**config.mk**
```make
export PLATFORM = ihp-sg13g2
export DESIGN_NAME = mem_stage_ctrl
export DESIGN_NICKNAME = d
export VERILOG_FILES = /design/src/rtl/mem_stage_ctrl_pkg.sv /design/src/rtl/mem_stage_ctrl_reg.sv /design/src/rtl/mem_stage_ctrl.sv
export SDC_FILE = /design/constraint.sdc
export NUM_CORES = 1
export LEC_CHECK = 0
export BUFFER_PORTS_ARGS = -buffer_cell sg13g2_buf_2
export CAP_MARGIN = 5
export CORE_MARGIN = 22
export CORE_UTILIZATION = 33
export CTS_CLUSTER_SIZE = 6
export DETAILED_ROUTE_END_ITERATION = 6
export GPL_ROUTABILITY_DRIVEN = 0
export PLACE_DENSITY_LB_ADDON = 0.12
export SLEW_MARGIN = 20
export SYNTH_ARGS = -nofsm -noshare
export SYNTH_HDL_FRONTEND = slang
export SYNTH_SLANG_ARGS = --single-unit
```
**constraint.sdc**
```tcl
create_clock -name clk -period 1.2 [get_ports clk]
set_input_delay 0.06 -clock clk [delete_from_list [all_inputs] [get_ports clk]]
set_output_delay 0.06 -clock clk [all_outputs]
set_load 0.1 [all_outputs]
```
**src/rtl/mem_stage_ctrl_pkg.sv**
```systemverilog
// Shared definitions for the MEM stage controller: FSM state encoding,
// write-back source select codes and the word-alignment helper.
package mem_stage_ctrl_pkg;

  typedef enum logic [1:0] {
    ST_IDLE = 2'd0,
    ST_REQ  = 2'd1,
    ST_DONE = 2'd2
  } state_e;

  // Write-back source select codes carried through MEM/WB untouched
  localparam logic [1:0] SEL_ALU = 2'd0;
  localparam logic [1:0] SEL_MEM = 2'd1;
  localparam logic [1:0] SEL_PC  = 2'd2;
  localparam logic [1:0] SEL_LT  = 2'd3;

  // Memory is word addressed on the bus; drop the byte offset
  function automatic logic [31:0] word_align(input logic [31:0] addr);
    return {addr[31:2], 2'b00};
  endfunction

endpackage

```
**src/rtl/mem_stage_ctrl_reg.sv**
```systemverilog
// Pipeline register with load enable and a bubble override.
// bubble has priority over load_en and forces bubble_val into the register.
module mem_stage_ctrl_reg #(
  parameter int WIDTH = 32
) (
  input  logic             clk,
  input  logic             rst,
  input  logic             load_en,
  input  logic             bubble,
  input  logic [WIDTH-1:0] bubble_val,
  input  logic [WIDTH-1:0] d,
  output logic [WIDTH-1:0] q
);

  logic [WIDTH-1:0] q_r;

  // Storage: reset clears, bubble injects, load captures, otherwise hold
  always_ff @(posedge clk) begin
    if (rst) begin
      q_r <= '0;
    end else if (bubble) begin
      q_r <= bubble_val;
    end else if (load_en) begin
      q_r <= d;
    end else begin
      q_r <= q_r;
    end
  end

  assign q = q_r;

endmodule

```
**src/rtl/mem_stage_ctrl.sv**
```systemverilog
// MEM stage controller: issues one memory request per load/store, stalls the
// front of the pipeline while the access is outstanding, abandons the access
// after TIMEOUT_CYCLES cycles in REQ, and feeds the MEM/WB register.
module mem_stage_ctrl
  import mem_stage_ctrl_pkg::*;
#(
  parameter int TIMEOUT_CYCLES = 255
) (
  input  logic        clk,
  input  logic        rst,
  // EX/MEM
  input  logic [31:0] next_pc_in,
  input  logic [31:0] alu_res_in,
  input  logic [31:0] mem_write_data_in,
  input  logic [4:0]  reg_dest_in,
  input  logic        mem_write_en_in,
  input  logic        mem_read_en_in,
  input  logic        reg_write_en_in,
  input  logic [1:0]  reg_data_sel_in,
  input  logic        less_than_in,
  // Memory bus
  output logic        mem_req,
  output logic        mem_we,
  output logic [31:0] mem_addr,
  output logic [31:0] mem_wdata,
  input  logic        mem_ack,
  input  logic [31:0] mem_rdata,
  // Pipeline control
  output logic        stall,
  output logic        bus_err,
  // MEM/WB
  output logic [31:0] next_pc_out,
  output logic [31:0] alu_res_out,
  output logic [31:0] read_data_out,
  output logic [4:0]  reg_dest_out,
  output logic        reg_write_en_out,
  output logic [1:0]  reg_data_sel_out,
  output logic        less_than_out
);

  localparam int CW = $clog2(TIMEOUT_CYCLES + 1);
  localparam logic [CW-1:0] TIMEOUT_LAST = CW'(TIMEOUT_CYCLES);

  state_e         state_r;
  state_e         state_nxt_s;
  logic           mem_op_s;
  logic           stall_s;
  logic           mem_req_s;
  logic           ack_s;
  logic           timeout_s;
  logic           mwb_load_s;
  logic [CW-1:0]  wait_cnt_r;
  logic [CW-1:0]  wait_cnt_inc_s;
  logic [31:0]    mem_addr_r;
  logic [31:0]    mem_wdata_r;
  logic           mem_we_r;
  logic [31:0]    rdata_r;
  logic [31:0]    read_data_s;
  logic           bus_err_r;

  assign mem_op_s       = mem_read_en_in | mem_write_en_in;
  assign wait_cnt_inc_s = wait_cnt_r + CW'(1);

  // Next-state and per-state control decode
  always_comb begin
    state_nxt_s = state_r;
    stall_s     = 1'b0;
    mem_req_s   = 1'b0;
    ack_s       = 1'b0;
    timeout_s   = 1'b0;
    case (state_r)
      ST_IDLE: begin
        if (mem_op_s) begin
          stall_s     = 1'b1;
          state_nxt_s = ST_REQ;
        end else begin
          state_nxt_s = ST_IDLE;
        end
      end
      ST_REQ: begin
        stall_s   = 1'b1;
        mem_req_s = 1'b1;
        if (mem_ack) begin
          ack_s       = 1'b1;
          state_nxt_s = ST_DONE;
        end else if (wait_cnt_inc_s == TIMEOUT_LAST) begin
          timeout_s   = 1'b1;
          state_nxt_s = ST_DONE;
        end else begin
          state_nxt_s = ST_REQ;
        end
      end
      ST_DONE: begin
        // EX/MEM still shows the finished instruction; never restart it
        state_nxt_s = ST_IDLE;
      end
      default: begin
        state_nxt_s = ST_IDLE;
      end
    endcase
  end

  // FSM state register
  always_ff @(posedge clk) begin
    if (rst) begin
      state_r <= ST_IDLE;
    end else begin
      state_r <= state_nxt_s;
    end
  end

  // Wait counter: cycles spent in REQ for the current access
  always_ff @(posedge clk) begin
    if (rst) begin
      wait_cnt_r <= '0;
    end else if (state_r == ST_REQ) begin
      wait_cnt_r <= wait_cnt_inc_s;
    end else begin
      wait_cnt_r <= '0;
    end
  end

  // Request attributes latched on entry to REQ and held until the access ends
  always_ff @(posedge clk) begin
    if (rst) begin
      mem_addr_r  <= 32'h0;
      mem_wdata_r <= 32'h0;
      mem_we_r    <= 1'b0;
    end else if ((state_r == ST_IDLE) && mem_op_s) begin
      mem_addr_r  <= word_align(alu_res_in);
      mem_wdata_r <= mem_write_data_in;
      mem_we_r    <= mem_write_en_in;
    end else begin
      mem_addr_r  <= mem_addr_r;
      mem_wdata_r <= mem_wdata_r;
      mem_we_r    <= mem_we_r;
    end
  end

  // Completion capture: read data on ack (zero for writes), zero and error on timeout
  always_ff @(posedge clk) begin
    if (rst) begin
      rdata_r   <= 32'h0;
      bus_err_r <= 1'b0;
    end else begin
      bus_err_r <= timeout_s;
      if (ack_s) begin
        rdata_r <= mem_we_r ? 32'h0 : mem_rdata;
      end else if (timeout_s) begin
        rdata_r <= 32'h0;
      end else begin
        rdata_r <= rdata_r;
      end
    end
  end

  // Stall-driven outputs are forced low while reset is asserted
  assign stall     = stall_s & ~rst;
  assign mem_req   = mem_req_s & ~rst;
  assign bus_err   = bus_err_r & ~rst;
  assign mem_addr  = mem_addr_r;
  assign mem_wdata = mem_wdata_r;
  assign mem_we    = mem_we_r;

  // MEM/WB advances whenever the pipeline is not stalled
  assign mwb_load_s  = ~stall_s;
  assign read_data_s = (state_r == ST_DONE) ? rdata_r : 32'h0;

  mem_stage_ctrl_reg #(.WIDTH(32)) u_next_pc (
    .clk(clk), .rst(rst), .load_en(mwb_load_s), .bubble(1'b0),
    .bubble_val(32'h0), .d(next_pc_in), .q(next_pc_out)
  );

  mem_stage_ctrl_reg #(.WIDTH(32)) u_alu_res (
    .clk(clk), .rst(rst), .load_en(mwb_load_s), .bubble(1'b0),
    .bubble_val(32'h0), .d(alu_res_in), .q(alu_res_out)
  );

  mem_stage_ctrl_reg #(.WIDTH(32)) u_read_data (
    .clk(clk), .rst(rst), .load_en(mwb_load_s), .bubble(1'b0),
    .bubble_val(32'h0), .d(read_data_s), .q(read_data_out)
  );

  mem_stage_ctrl_reg #(.WIDTH(5)) u_reg_dest (
    .clk(clk), .rst(rst), .load_en(mwb_load_s), .bubble(1'b0),
    .bubble_val(5'd0), .d(reg_dest_in), .q(reg_dest_out)
  );

  // Register write enable is the only field cleared while stalled
  mem_stage_ctrl_reg #(.WIDTH(1)) u_reg_write_en (
    .clk(clk), .rst(rst), .load_en(1'b1), .bubble(stall_s),
    .bubble_val(1'b0), .d(reg_write_en_in), .q(reg_write_en_out)
  );

  mem_stage_ctrl_reg #(.WIDTH(2)) u_reg_data_sel (
    .clk(clk), .rst(rst), .load_en(mwb_load_s), .bubble(1'b0),
    .bubble_val(2'd0), .d(reg_data_sel_in), .q(reg_data_sel_out)
  );

  mem_stage_ctrl_reg #(.WIDTH(1)) u_less_than (
    .clk(clk), .rst(rst), .load_en(mwb_load_s), .bubble(1'b0),
    .bubble_val(1'b0), .d(less_than_in), .q(less_than_out)
  );

endmodule
```
==> impl_results.md, run 1 <==
- Outcome: complete, no violations
- HP Class: primary input to flop
- Die area: between 60000 and 70000 µm²
- WHS: roughly 73 ps
- Placed cell area: 20600 µm²
- Largest family of logic cells by synthesized area: simple AND/OR/NAND/NOR gates
- Kind of critical path: primary input to output pin
- Sequential share of the synthesized area: 0.656
- Fraction of layout cells with a size suffix above 1: 0.245
- I/O pin count: about 320
- CTS tree: done
- Drt first pass iters: 4
- CP startpoint kind: primary input
- Highest Signal Layer: Metal4
- Sink Count: 211
- Worst-path fanout max: 8
- Clock Latency Late Sink: 300 ps
- Clock root buffer: buf_8
- Area grow syn2layout: 58.5%
- Final wirelength: 41500 µm
- PortBufs: roughly 310
- All-Layer GR Usage: 0.0790
- Pins over their fanout limit: 0
- Synth Area per Inst: 17.7 µm²
- Cell taking the most area after synthesis: dfrbpq_1
- Layout fillers: 2626
- Hpwl dp: 32400 µm
- Post-route DRC: 0
- Min Clock Period, post-route: 1110 ps
- Worst ir drop on vdd: about 30000 µV
- Slew Limit Fails: 0
- Post-synthesis compound-gate area fraction: 0.117
- Nets: between 1500 and 2000
- FP Rows: 57
- Post-layout util: 0.532
- Clock tree buffer depth: 3
- Antenna-violating nets left: 0
- Vias in the first global route: 8418
- Top cells by area, synth: dfrbpq_1 66%, nand2_1 12%, o21ai_1 7.8%
- Diodes inserted: 0
- Number of CTS-inserted buffers: between 40 and 50
- Synth cell types: 27
- Simple-Gate Fraction of Synth Area: 0.159
- Final hold violations: 0
- Worst-path clk slew: 20 ps
- Unrepaired setup endpoints after global routing: yes
- CP required: 1140 ps
- Vias per cell: between 4 and 5
- Tapcells: 0
- Routed wl Metal3: approximately 19000 µm
- Max transition margin: 0.897
- Core region area: ~47000 µm²
- Setup violation total in the final timing report: 0
- Drt initial violations: 257
- Largest net degree at the start of global routing: 9
- Drt wl/cell: 25.3 µm
- Setup tns final: 0 ps
- Post-synthesis mux area share: 0
- H-tree levels: 3
- Pin slew with the least headroom to its limit: 259 ps
- Global route overflow: 0
- Die Ht: approximately 260 µm
- Routed length on Metal2: 22300 µm
- Setup Skew: 6.03 ps
- Via Count: about 7700
- Final instance area: 25000 µm²
- First-pass GRT wire length: 61600 µm
- Die X: 262 µm
- Worst path arrival time: 1050 ps
- Leakage: between 1500 and 2000 nW
- Synth warnings: 1
- Metal4 wire length: 692 µm
- Yosys top cell area share: 0.656
- Area of the mapped netlist: about 16000 µm²
- Setup crit end kind: output pin
- Max Cap Viol: 0
- Initial antenna violation count: 0
- Tcrit/Tclk final: 0.928
- F_max: about 0.9 GHz
- XOR/XNOR Fraction of Synth Area: 0.00645
- Power per cell area: 822 nW/µm²
- Initial Util: 0.335
- Synthesized instance count: 888
- R2r setup slk: ~130 ps
- FF+latch count, synth: 211
==> metrics by stage <==
step,setup WS [ps],instances,power (mW)
after floorplan,89.9,1099,11.8
after global placement,65.2,1448,12.5
after detailed placement,44.5,1449,12.5
after CTS,18.1,1639,20.6
after global routing,-28.3,1641,21.1
final,86.1,1641,20.5
==> critical path, cell delays in order <==
cell	delay [ps]
dlygate4sd3_1	370
buf_2	100
nor3_1	100
or3_1	150
inv_4	70
buf_8	100
buf_16	90
==> final timing paths <==
| check | startpoint | to | cells past startpoint |
|---|---|---|---|
| setup / recovery | mem_write_en_in | stall | 7 |
| hold / removal | rst | mem_addr[30] | 3 |
| setup reg to reg | state_r[0] | mem_wdata[20] | 6 |
| hold reg to reg | u_read_data.q[17] | u_read_data.q[17] | 2 |
==> kinds of logic after synthesis <==
kind of cell / after synthesis
simple gates: 329
compound gates: 203
buf+inv: 136
other cells: 2
xor+xnor: 7
flops: 211
==> sequential cells by signal, indices dropped and copies added (netlist names), 5 cells and up <==
| signal | count |
|---|---|
| mem_wdata | 32 |
| mem_addr | 30 |
| u_next_pc.q | 32 |
| u_reg_dest.q | 5 |
| u_alu_res.q | 32 |
| rdata_r | 32 |
| wait_cnt_r | 8 |
| u_read_data.q | 32 |
==> cell type report <==
type,instances,area [µm²],area share
multi-input combinational,539,4470,0.179
clock inverter,2,16.3,0.000654
sequential,211,10300,0.414
timing repair buffer,550,6140,0.246
inverter,77,426,0.0171
tie,213,1550,0.0619
clock buffer,49,2030,0.0812
==> where the power goes <==
group | switching, mW | internal, mW
combinational | 1.84 | 0.817
sequential | 0.112 | 10.0
clock | 2.37 | 5.37
==> cells in the final DEF (no fill, tap or decap) <==
master	instances
buf_2	326
nand2_1	265
dfrbpq_1	211
tiehi	211
dlygate4sd3_1	139
o21ai_1	136
inv_1	76
a21oi_1	66
buf_1	66
buf_16	42
nand2b_1	34
buf_8	20
nor2_1	14
buf_4	6
xnor2_1	4
nor3_1	3
xor2_1	3
or3_1	2
inv_4	2
nand3_1	2
tielo	2
nor2b_1	1
nand2b_2	1
or2_2	1
inv_2	1
nor2b_2	1
or2_1	1
or4_1	1
a21oi_2	1
nor4_2	1
nand4_1	1
and2_1	1
==> cells in the mapped netlist (all sizes together) <==
cell type	number
tielo	1
or3	2
buf	58
nor2	14
and2	1
nand4	1
nor2b	2
inv	77
nor4	1
tiehi	1
nand2b	35
xor2	3
o21ai	136
nand2	265
or2	2
nand3	2
or4	1
a21oi	67
dlygate4sd1	1
xnor2	4
dfrbpq	211
nor3	3
==> per-layer routing <==
metal   global-route usage  vias to the layer above
Metal5                   0                        -
Metal2               0.195                     3363
Metal4                   0                        0
Metal1                   -                     4285
Metal3               0.128                       64
==> repair_timing <==
action | in CTS | in global routing
pin swaps | 0 | 2
hold buffers | 139 | 0
setup buffers | 0 | 2
setup endpoints to repair | 1 | 42
gates resized for setup | 2 | 8
hold endpoints to repair | 170 | 0
Power figures use the tool's default switching activity.
==> run 2, diff against run 1 <==
--- a/config.mk
+++ b/config.mk
@@ -7,2 +7,3 @@
 export LEC_CHECK = 0
+export ABC_AREA = 1
 export BUFFER_PORTS_ARGS = -buffer_cell sg13g2_buf_2
--- a/constraint.sdc
+++ b/constraint.sdc
@@ -3,2 +3,2 @@
 set_output_delay 0.06 -clock clk [all_outputs]
-set_load 0.1 [all_outputs]
+set_load 0.01 [all_outputs]
==> impl_results.md, run 2 <==
- Pins over their fanout limit: 0
- Clock tree buffer depth: 3
- I/O pin count: 315
- Fraction of layout cells with a size suffix above 1: 0.251
- Worst ir drop on vdd: 10700 µV
- Area grow syn2layout: 59.8%
- Leakage: 1620 nW
- CP startpoint kind: flop
- Hpwl dp: 32500 µm
- Clock root buffer: buf_8
- Crit path largest cell delay: 190 ps
- H-tree levels: 3
- Synthesized instance count: approximately 930
- Most common cell after layout, fill and taps aside: buf_2
- Tcrit/Tclk final: 1.00
- Failing checks: setup timing
- Commonest cells after routing, fill and taps aside: 342 x buf_2, 211 x tiehi, 209 x dfrbpq_1, 144 x inv_1
- Cell taking the most area after synthesis: dfrbpq_1
- Tapcells: 0
- Worst path arrival time: 1370 ps
- Place WS: 40.7 ps
- Via Count: 8230
- Synth Flop Type: dfrbpq_1
- Most instantiated cells after synthesis: 211 x dfrbpq_1, 143 x inv_1, 140 x nand2_1
- Slew Limit Fails: 0
- Max transition margin: 0.906
- Setup violation total in the final timing report: 1
- Area of the mapped netlist: around 16000 µm²
- CP required: 1370 ps
- Cell family with most CP delay: buffers and inverters
- Initial antenna violation count: 0
- Die X: 265 µm
- Min Clock Period, post-route: 1200 ps
- Synth warnings: 1
- Nets: 1873
- Max Cap Viol: 0
- Power per cell area: 776 nW/µm²
- Vias in the first global route: 8575
- Final instance area: 25900 µm²
- Worst-path clk slew: 20 ps
- Drt wl/cell: 24.6 µm
- Drt first pass iters: 6
- Synth Area per Inst: around 17 µm²
- Die area: around 70000 µm²
- Global route overflow: 0
- Final hold violations: 0
- Diodes inserted: 0
- Setup crit end kind: flop
- CP max stage cell: dfrbpq_2
- Outcome: finished with violations
- Placed cell area: about 21000 µm²
- All-Layer GR Usage: 0.0774
- Clock Latency Late Sink: 300 ps
- Yosys top cell area share: 0.639
- PortBufs: 312
- Final Worst Setup Slack: -1.17 ps
- First-pass GRT wire length: 61900 µm
- Drt initial violations: 314
- Die Ht: around 270 µm
- CP bufs+invs: 9
- Unrepaired setup endpoints after global routing: yes
- Largest net degree at the start of global routing: 9
- F_max: 0.833 GHz
- Cell with the most instances after synthesis: dfrbpq_1
- Pin slew with the least headroom to its limit: around 240 ps
- Synth cell types: 25
- Worst-path fanout max: 3
- CTS tree: done
- Vias per cell: roughly 4.7
- Top cells by area, synth: dfrbpq_1 64%, o21ai_1 7.7%, nand2_1 6.3%
- Sequential share of the synthesized area: 0.639
- Setup Skew: 5.88 ps
- Setup tns final: -1.17 ps
- Initial Util: 0.334
- Core region area: around 49000 µm²
- Post-route DRC: 0
- Number of CTS-inserted buffers: 45
- Sink Count: ~210
- Final wirelength: 42700 µm
- Kind of critical path: flop to flop
- Post-layout util: 0.533
- HP Class: primary input to flop
- FF+latch count, synth: 211
- Crit-path most repeated cell: buf_1
- Critical Path, Cell by Cell: nand2_2, buf_1, buf_1, buf_1, buf_1, buf_1, buf_1, buf_1, buf_1, buf_1, nor2b_1, nor2_1, nor3_1
- Antenna-violating nets left: 0
- FP Rows: slightly below 60
[run 2: cell count changes after synthesis, sizes merged, moves of 2 or more]
cell / change
nand2b: -34
a22oi: +32
nand2: -119
nor2: +31
xnor2: -3
nand3: +33
or2: -2
a21oi: +2
xor2: -3
buf: +4
or3: -2
nor2b: +35
inv: +67
[run 2: layout make-up]
| cell class | instances | area [µm²] |
|---|---|---|
| Timing Repair Buffer | 606 | 6740 |
| Fill cell | 2696 | 22700 |
| Clock buffer | 49 | 2030 |
| Multi-Input combinational cell | 510 | 4400 |
| Inverter | 144 | 789 |
| Sequential cell | 211 | 10300 |
| Clock inverter | 2 | 16.3 |
| Tie cell | 213 | 1550 |
[run 2: stage by stage]
| step | hold WS, ps | total power [mW] | instances |
|---|---|---|---|
| 3_5_place_dp | 221 | 12.0 | 1510 |
| 2_1_floorplan | 150 | 11.1 | 1140 |
| 4_1_cts | 28.8 | 20.2 | 1702 |
| 3_3_place_gp | 219 | 12.0 | 1510 |
| 5_1_grt | 52.6 | 20.7 | 1735 |
| 6_report | 64.3 | 20.1 | 1735 |
[run 2: repair_timing]
action / 4_1_cts / 5_1_grt
hold buffers: 140 / 0
setup buffers: 1 / 33
endpoints found under the setup margin: 1 / 146
pin swaps: 0 / 7
resized for setup: 6 / 25
endpoints found under the hold margin: 170 / 0
[run 2: power by group]
part / switching (mW) / internal, mW
combinational: 0.988 / 0.963
clock: 2.39 / 5.37
sequential: 0.166 / 10.2
[run 2: cells by family (layout without fill, tap and decap cells)]
family,count (synthesis),after routing,synth area share
simple gates,271,271,0.133
compound gates,238,238,0.137
flops,211,211,0.639
buf+inv,206,801,0.0889
other cells,2,213,0.000897
xor+xnor,1,1,0.000897
[run 2: final timing paths]
| check | startpoint | endpoint | slack, ps | depth (start not counted) |
|---|---|---|---|---|
| worst min register to register | mem_wdata[30] | mem_wdata[30] | 280 | 2 |
| worst min-delay path | rst | rdata_r[2] | 60 | 4 |
| worst max register to register | wait_cnt_r[1] | wait_cnt_r[3] | -1 | 13 |
| worst max-delay path | wait_cnt_r[1] | wait_cnt_r[3] | -1 | 13 |
[run 2: worst register-to-register path, stage delays in order, from the launching register on]
cell and delay (ps):
dfrbpq_2 190, nand2_2 70, buf_1 80, buf_1 60, buf_1 60, buf_1 70, buf_1 80, buf_1 80
buf_1 60, buf_1 60, buf_1 70, nor2b_1 80, nor2_1 50, nor3_1 70
[run 2: per-layer routing]
layer   up-vias  global-route usage  routed length [µm]
Metal1     4540                   -                   -
Metal2     3602               0.190               22700
Metal3       88               0.125               19000
Metal4        0             0.00137                 904
Metal5        -                   0                   0
